File: src/rtl/enc_gray_arb.sv
// Round-robin arbiter (with burst lock) feeding one shared binary-to-Gray converter.
// One cycle latency to the registered output; req_ready drops while the output register is full and not draining.
module enc_gray_arb #(
  parameter int NREQ  = 4,
  parameter int WIDTH = 10,
  parameter int IDW   = 2
) (
  input  logic                  clk,
  input  logic                  rst_n,
  input  logic [NREQ-1:0]       req_valid,
  input  logic [NREQ-1:0]       req_lock,
  input  logic [NREQ*WIDTH-1:0] req_bin,
  output logic [NREQ-1:0]       req_ready,
  output logic                  out_valid,
  input  logic                  out_ready,
  output logic [WIDTH-1:0]      out_gray,
  output logic [IDW-1:0]        out_id
);

  typedef enum logic {ARB, LOCK} state_t;

  state_t           state, state_nxt;
  logic [IDW-1:0]   ptr, ptr_nxt;
  logic [IDW-1:0]   owner, owner_nxt;
  logic             accept;
  logic             gnt_vld;
  logic [IDW-1:0]   gnt_id;
  logic             xfer;
  logic [WIDTH-1:0] gnt_bin;

  assign accept = !out_valid || out_ready;

  // Descending scan so the requester closest to the pointer is the last (winning) assignment.
  always_comb begin
    gnt_vld = 1'b0;
    gnt_id  = '0;
    if (state == LOCK) begin
      gnt_vld = req_valid[owner];
      gnt_id  = owner;
    end else begin
      for (int k = NREQ - 1; k >= 0; k--) begin
        if (req_valid[(int'(ptr) + k) % NREQ]) begin
          gnt_vld = 1'b1;
          gnt_id  = IDW'((int'(ptr) + k) % NREQ);
        end
      end
    end
  end

  always_comb begin
    req_ready = '0;
    xfer      = rst_n && accept && gnt_vld;
    if (xfer) req_ready[gnt_id] = 1'b1;
  end

  assign gnt_bin = req_bin[int'(gnt_id)*WIDTH +: WIDTH];

  always_comb begin
    state_nxt = state;
    ptr_nxt   = ptr;
    owner_nxt = owner;
    case (state)
      ARB: begin
        if (xfer) begin
          ptr_nxt = (gnt_id == IDW'(NREQ - 1)) ? '0 : gnt_id + 1'b1;
          if (req_lock[gnt_id]) begin
            state_nxt = LOCK;
            owner_nxt = gnt_id;
          end
        end
      end
      LOCK: begin
        // Owner giving up valid abandons the burst; the pointer already sits past the owner.
        if (!req_valid[owner]) state_nxt = ARB;
        else if (xfer && !req_lock[owner]) state_nxt = ARB;
      end
      default: state_nxt = ARB;
    endcase
  end

  always_ff @(posedge clk or negedge rst_n) begin
    if (!rst_n) begin
      state <= ARB;
      ptr   <= '0;
      owner <= '0;
    end else begin
      state <= state_nxt;
      ptr   <= ptr_nxt;
      owner <= owner_nxt;
    end
  end

  always_ff @(posedge clk or negedge rst_n) begin
    if (!rst_n) begin
      out_valid <= 1'b0;
      out_gray  <= '0;
      out_id    <= '0;
    end else if (xfer) begin
      out_valid <= 1'b1;
      out_gray  <= gnt_bin ^ (gnt_bin >> 1);
      out_id    <= gnt_id;
    end else if (out_ready) begin
      out_valid <= 1'b0;
    end
  end

endmodule

File: config.mk
export PLATFORM = asap7
export DESIGN_NAME = enc_gray_arb
export DESIGN_NICKNAME = d
export VERILOG_FILES = /design/src/rtl/enc_gray_arb.sv
export SDC_FILE = /design/constraint.sdc
export NUM_CORES = 1
export LEC_CHECK = 0
export BUFFER_PORTS_ARGS = -buffer_cell BUFx2_ASAP7_75t_R
export CAP_MARGIN = 0
export CORE_MARGIN = 1
export CORE_UTILIZATION = 48
export CORNER = TC
export CTS_CLUSTER_DIAMETER = 10
export CTS_CLUSTER_SIZE = 8
export DETAILED_ROUTE_END_ITERATION = 7
export GPL_TIMING_DRIVEN = 0
export PLACE_DENSITY = 0.78
export SYNTH_ARGS = -nofsm -noshare
export SYNTH_HDL_FRONTEND = slang
export SYNTH_SLANG_ARGS = --single-unit
File: constraint.sdc
# times in ps, capacitances in fF
create_clock -name clk -period 350 [get_ports clk]
set_input_delay 70 -clock clk [delete_from_list [all_inputs] [get_ports clk]]
set_output_delay 70 -clock clk [all_outputs]
set_load 2 [all_outputs]
==> impl_metrics.env, run 1 <==
export IMPL_setup_viol=6
export IMPL_dr_pass1_iters=3
export IMPL_cap_violations=0
export IMPL_synth_top_area_frac=0.2346
export IMPL_wl_m4_um=91
export IMPL_ir_worst_vdd_mv=4.585
export IMPL_finClkSkew_ps=4.137
export IMPL_drt_iter0_drc=30
export IMPL_dpl_worst_slack_ps=-48.15
export IMPL_fillers=299
export IMPL_crit_type="reg2out"
export IMPL_grt_pass1_vias=2476
export IMPL_final_nets=402
export IMPL_die_w_um=9.784
export IMPL_dr_wl_m3_um=323
export IMPL_rsz0062_at_grt="yes"
export IMPL_io_pins=68
export IMPL_clockBufferDepth=2
export IMPL_fmax_mhz=2574
export IMPL_yosysWarnings=1
export IMPL_period_needed_ps=388.5
export IMPL_die_h_um=9.784
export IMPL_core_area_um2=58.38
export IMPL_dp_cells=380
export IMPL_fin_area_um2=40.49
export IMPL_fin_ws_ps=-38.51
export IMPL_min_path_type="in2async"
export IMPL_post_synth_cell_area_avg_um2=0.1202
export IMPL_via_count=2613
export IMPL_final_max_slew_viol_count=0
export IMPL_routedWlPerCell_um=1.783
export IMPL_cp_end_kind="primary output"
export IMPL_finalCritPeriodShare=1.110
export IMPL_clkTransAtPathRegs_ps=33
export IMPL_gp_congestion=0.5678
export IMPL_synth_top_area_cell="DFFASRHQNx1"
export IMPL_grt_max_degree=20
export IMPL_whs_ps=26.45
export IMPL_synth_area_um2=29.09
export IMPL_synth_area_leaders="DFFASRHQNx1 (23%), XNOR2x2 (7.2%), OA211x2 (6.8%)"
export IMPL_die_area_um2=95.73
export IMPL_dp_hpwl_um=538.2
export IMPL_cp_data_required_time_ps=280
export IMPL_layout_cells_non_filler=406
export IMPL_cts_inserted_buffers=3
export IMPL_grt_pass1_wl_mm=1.151
export IMPL_synth_seq_cells=18
export IMPL_post_drt_via_cell_ratio=6.436
export IMPL_p_leak_nw=32.84
export IMPL_place_area_um2=37.08
export IMPL_async_flop_share=1.000
export IMPL_finalHoldViolCount=0
export IMPL_slew_headroom=0.7339
export IMPL_drive_gt1_frac=0.5514
export IMPL_clk_latency_ps=46
export IMPL_clock_sinks=18
export IMPL_startpoint_type="register"
export IMPL_power_mw=0.7130
export IMPL_multiInputGateArea_um2=20.18
export IMPL_synth_common_cells="INVx1 (28), NAND2x1 (22), AND2x2 (18), DFFASRHQNx1 (18)"
export IMPL_worst_pin_slew_ps=85.15
export IMPL_power_density_mw_per_mm2=17610
export IMPL_htreeDepth=1
export IMPL_cts_tree="done"
export IMPL_netlist_instances=242
export IMPL_synth_top_flop_cell="DFFASRHQNx1"
export IMPL_areaGrowthSynthToFinish_pct=39.20
export IMPL_route_layer_m2_wl_um=273
export IMPL_grt_total_usage=0.09194
export IMPL_arrival_ps=319
export IMPL_cts_root_buf="BUFx2"
export IMPL_wl_um=724
export IMPL_initial_core_util=0.4983
export IMPL_violations="negative setup slack"
export IMPL_post_route_drc_count=0
export IMPL_ff_latch_area_um2=6.823
export IMPL_gr_total_overflow=0
export IMPL_synth_cell_types=28
export IMPL_diodes=0
export IMPL_core_rowCount=28
export IMPL_outcome="complete, but fails checks"
export IMPL_yosysMostFrequentCell="INVx1"
export IMPL_portBuffers=65
export IMPL_postRouteAntennaNets=0
export IMPL_cp_max_fo=6
export IMPL_ys_seq_area_frac=0.2346
## cell type report
class | count | share of cell area
plain buffers | 14 | 0.05690
repair buffers | 88 | 0.1764
multi-input cells | 180 | 0.4984
tie cells | 18 | 0.01945
flip-flops and latches | 18 | 0.1685
clock buffers | 4 | 0.009723
inverters | 28 | 0.03025
well taps | 56 | 0.04033
## routing by layer
| metal | track usage | vias up | share of wire |
|---|---|---|---|
| M4 | 0.02430 | 34 | 0.13 |
| M7 | 0 | - | 0 |
| M6 | 0 | 0 | 0 |
| M2 | 0.2188 | 1340 | 0.38 |
| M5 | 0.03581 | 0 | 0.048 |
| M3 | 0.1710 | 211 | 0.45 |
| M1 | - | 1028 | - |
## worst max-delay path, cell delays in order, from the launching register on
cell         delay [ps]
DFFASRHQNx1          65
BUFx6f               24
NAND2x1              10
OA211x2              36
OR3x1                34
AOI211x1             29
BUFx6f               29
AND3x4               28
BUFx6f               16
## kinds of logic (layout without fill, tap and decap cells)
kind of cell,Yosys count,after routing,share of synthesized area
AO/OA/AOI/OAI,75,75,0.2977
AND/OR/NAND/NOR,83,83,0.2546
other,1,18,0.001504
XOR/XNOR,22,22,0.1213
buffers and inverters,43,134,0.09023
flip-flops,18,18,0.2346
## what timing repair did
action	CTS	global route
endpoints found under the setup margin	5	13
hold buffers	0	0
setup buffers	17	5
cloned	0	1
pin swaps	7	9
resized for setup	27	11
## stage by stage
| stage | setup TNS, ps | util |
|---|---|---|
| finish | -159.2 | 0.6936 |
| global route | -211.4 | 0.6936 |
| CTS | -151.7 | 0.6796 |
| global placement | -199.2 | 0.6351 |
| floorplan | -3.837 | - |
| detailed placement | -201.8 | 0.6351 |
## power breakdown
group / switching [mW] / internal (mW)
registers: 0.0159 / 0.104
clock network: 0.0197 / 0.0184
logic: 0.253 / 0.302
## cells in the final DEF (no fill, tap or decap), types with 5 or more instances in the layout
| master | count |
|---|---|
| AND2x2 | 17 |
| AND3x1 | 13 |
| AO21x1 | 16 |
| AOI21x1 | 6 |
| BUFx2 | 65 |
| BUFx3 | 20 |
| BUFx6f | 14 |
| DFFASRHQNx1 | 18 |
| INVx1 | 28 |
| NAND2x1 | 21 |
| NOR2x1 | 8 |
| OA211x2 | 17 |
| OA21x2 | 16 |
| OAI21x1 | 7 |
| OR2x2 | 5 |
| OR3x1 | 6 |
| TIEHIx1 | 18 |
| XNOR2x2 | 13 |
| XOR2x2 | 9 |
## registers in the layout, indices dropped and copies added (netlist names)
register	flops
out_gray	10
ptr	2
out_id	2
out_valid	1
state	1
owner	2
## final timing paths
path	slack (ps)	end	cells past startpoint	startpoint
worst max-delay path	-39	req_ready[2]	8	owner[0]
worst min-delay path	26	out_valid	1	rst_n
worst max register to register	-5	owner[0]	10	ptr[0]
worst min register to register	56	out_gray[9]	1	out_gray[9]
max in group asynchronous	297	out_gray[6]	1	rst_n
min in group clk	29	out_valid	2	out_ready
Power figures use the tool's default switching activity.
==> run 2: changes to the inputs <==
SKIP_CTS_REPAIR_TIMING = 1   (was unset)
==> impl_metrics.env, run 2 (synthesized netlist as in run 1, its figures left out) <==
export IMPL_clkTransAtPathRegs_ps=34
export IMPL_grt_pass1_wl_mm=1.080
export IMPL_cp_endpoint="req_ready[0]"
export IMPL_gp_congestion=0.5678
export IMPL_die_h_um=9.784
export IMPL_finClkSkew_ps=4.378
export IMPL_crit_path_top_delay_cell="DFFASRHQNx1"
export IMPL_utilization=0.6941
export IMPL_setup_viol=10
export IMPL_postRouteAntennaNets=0
export IMPL_fin_ws_ps=-53.01
export IMPL_final_max_slew_viol_count=0
export IMPL_cp_data_required_time_ps=280
export IMPL_power_internal_mw=0.4266
export IMPL_htreeDepth=1
export IMPL_critPathMaxStageDelay_ps=67
export IMPL_clock_sinks=18
export IMPL_switchingPower_mw=0.2863
export IMPL_final_cell_mix="BUFx2 (69), INVx1 (28), BUFx3 (24), NAND2x1 (20)"
export IMPL_outcome="complete, but fails checks"
export IMPL_rrSetupSlack_ps=-13
export IMPL_finalCritPeriodShare=1.151
export IMPL_gr_total_overflow=0
export IMPL_arrival_ps=333
export IMPL_grt_total_usage=0.08625
export IMPL_portBuffers=65
export IMPL_layout_cells_non_filler=409
export IMPL_ir_worst_vdd_mv=4.099
export IMPL_die_w_um=9.784
export IMPL_min_path_type="in2async"
export IMPL_via_count=2557
export IMPL_p_leak_nw=32.45
export IMPL_grt_pass1_vias=2340
export IMPL_clock_power_share=0.054
export IMPL_cts_tree="done"
export IMPL_cp_cell_sequence="BUFx6f, AND2x4, OR4x1, AO32x2, BUFx6f, BUFx12f, AND3x4, BUFx6f"
export IMPL_cpMostUsedCell="BUFx6f"
export IMPL_clockBufferDepth=2
export IMPL_dr_pass1_iters=3
export IMPL_initial_core_util=0.4983
export IMPL_drt_iter0_drc=43
export IMPL_place_area_um2=37.08
export IMPL_cts_inserted_buffers=3
export IMPL_registers_top_by_ff_count="out_gray"
export IMPL_post_route_drc_count=0
export IMPL_final_common_cell="BUFx2"
export IMPL_dp_cells=380
export IMPL_finalHoldViolCount=0
export IMPL_seqPwrFrac=0.170
export IMPL_crit_type="reg2out"
export IMPL_drive_gt1_frac=0.5581
export IMPL_critPathLaunch="ptr[0]"
export IMPL_routedWlPerCell_um=1.699
export IMPL_grt_max_degree=20
export IMPL_final_nets=405
export IMPL_diodes=0
export IMPL_worst_pin_slew_ps=84.94
export IMPL_r2r_cells=10
export IMPL_core_rowCount=28
export IMPL_die_area_um2=95.73
export IMPL_cts_root_buf="BUFx2"
export IMPL_rsz0062_at_grt="yes"
export IMPL_cp_end_kind="primary output"
export IMPL_areaGrowthSynthToFinish_pct=39.30
export IMPL_post_drt_via_cell_ratio=6.252
export IMPL_fin_area_um2=40.52
export IMPL_cap_violations=0
export IMPL_violations="negative setup slack"
export IMPL_core_area_um2=58.38
export IMPL_power_density_mw_per_mm2=17600
export IMPL_reg2reg_from="ptr[0]"
export IMPL_fmax_mhz=2481
export IMPL_period_needed_ps=403.0
export IMPL_swShare=0.4016
export IMPL_wl_um=695
export IMPL_r2r_end="out_gray[2]"
export IMPL_cp_max_fo=7
export IMPL_slew_headroom=0.7346
export IMPL_comb_power_share=0.776
export IMPL_largest_reg_flops=10
export IMPL_dp_hpwl_um=538.2
export IMPL_startpoint_type="register"
export IMPL_clk_latency_ps=46
export IMPL_io_pins=68
==> run 2: changes by cell type in the layout (fill, tap and decap cells not counted) <==
cell	delta
BUFx2	+4
BUFx3	+4
BUFx4f	-2
BUFx6f	-3
NAND2x1	-1
NAND2x2	+1
==> run 2: worst min path at each step <==
stage | slack [ps] | cells after the start | startpoint | to
2_1_floorplan | 49 | 0 | rst_n | out_gray[0]
4_1_cts | 28 | 1 | rst_n | ptr[1]
6_report | 25 | 1 | rst_n | ptr[1]
3_5_place_dp | 58 | 1 | out_gray[9] | out_gray[9]
3_3_place_gp | 57 | 1 | out_gray[9] | out_gray[9]
5_1_grt | 27 | 1 | rst_n | out_valid
==> run 2: critical path: cells and delay by family (launching register included) <==
family	cells	cell delay [ps]
DFF	1	67
AOI/OAI and AO/OA	1	47
and+or+nand+nor	3	80
buffers and inverters	4	87
==> run 2: layout make-up <==
type,instances,area (µm²)
Buffer,14,2.012
Tap cell,56,1.633
Timing Repair Buffer,91,7.407
Clock buffer,4,0.3937
Multi-Input combinational cell,180,20.24
Inverter,28,1.225
Sequential cell,18,6.823
Tie cell,18,0.7873
Fill cell,302,17.86
==> run 2: metal layers <==
layer / routed length (µm) / global-route usage / up-vias
M2: 258 / 0.2077 / 1316
M1: - / - / 1034
M3: 308 / 0.1536 / 175
M4: 93 / 0.02765 / 32
M7: 0 / 0 / -
M6: 0 / 0 / 0
M5: 34 / 0.03493 / 0
==> run 2: through the flow <==
step / setup TNS, ps / power (mW) / hold slack, ps / worst slack, ps
after global routing: -326.9 / 0.7367 / 26.85 / -60.74
after detailed placement: -201.8 / 0.5844 / 58.44 / -48.15
after floorplan: -3.837 / 0.5026 / 48.84 / -0.9592
after global placement: -199.2 / 0.5807 / 56.56 / -48.62
after CTS: -398.8 / 0.6206 / 27.87 / -98.81
final: -240.4 / 0.7130 / 25.32 / -53.01
==> run 2: power by group through the flow <==
stage,Sequential (mW),Combinational (mW),Clock [mW]
after floorplan,0.121,0.381,0
after global placement,0.124,0.457,0
after detailed placement,0.124,0.460,0
after CTS,0.122,0.460,0.0379
after global routing,0.123,0.575,0.0394
final,0.121,0.554,0.0383
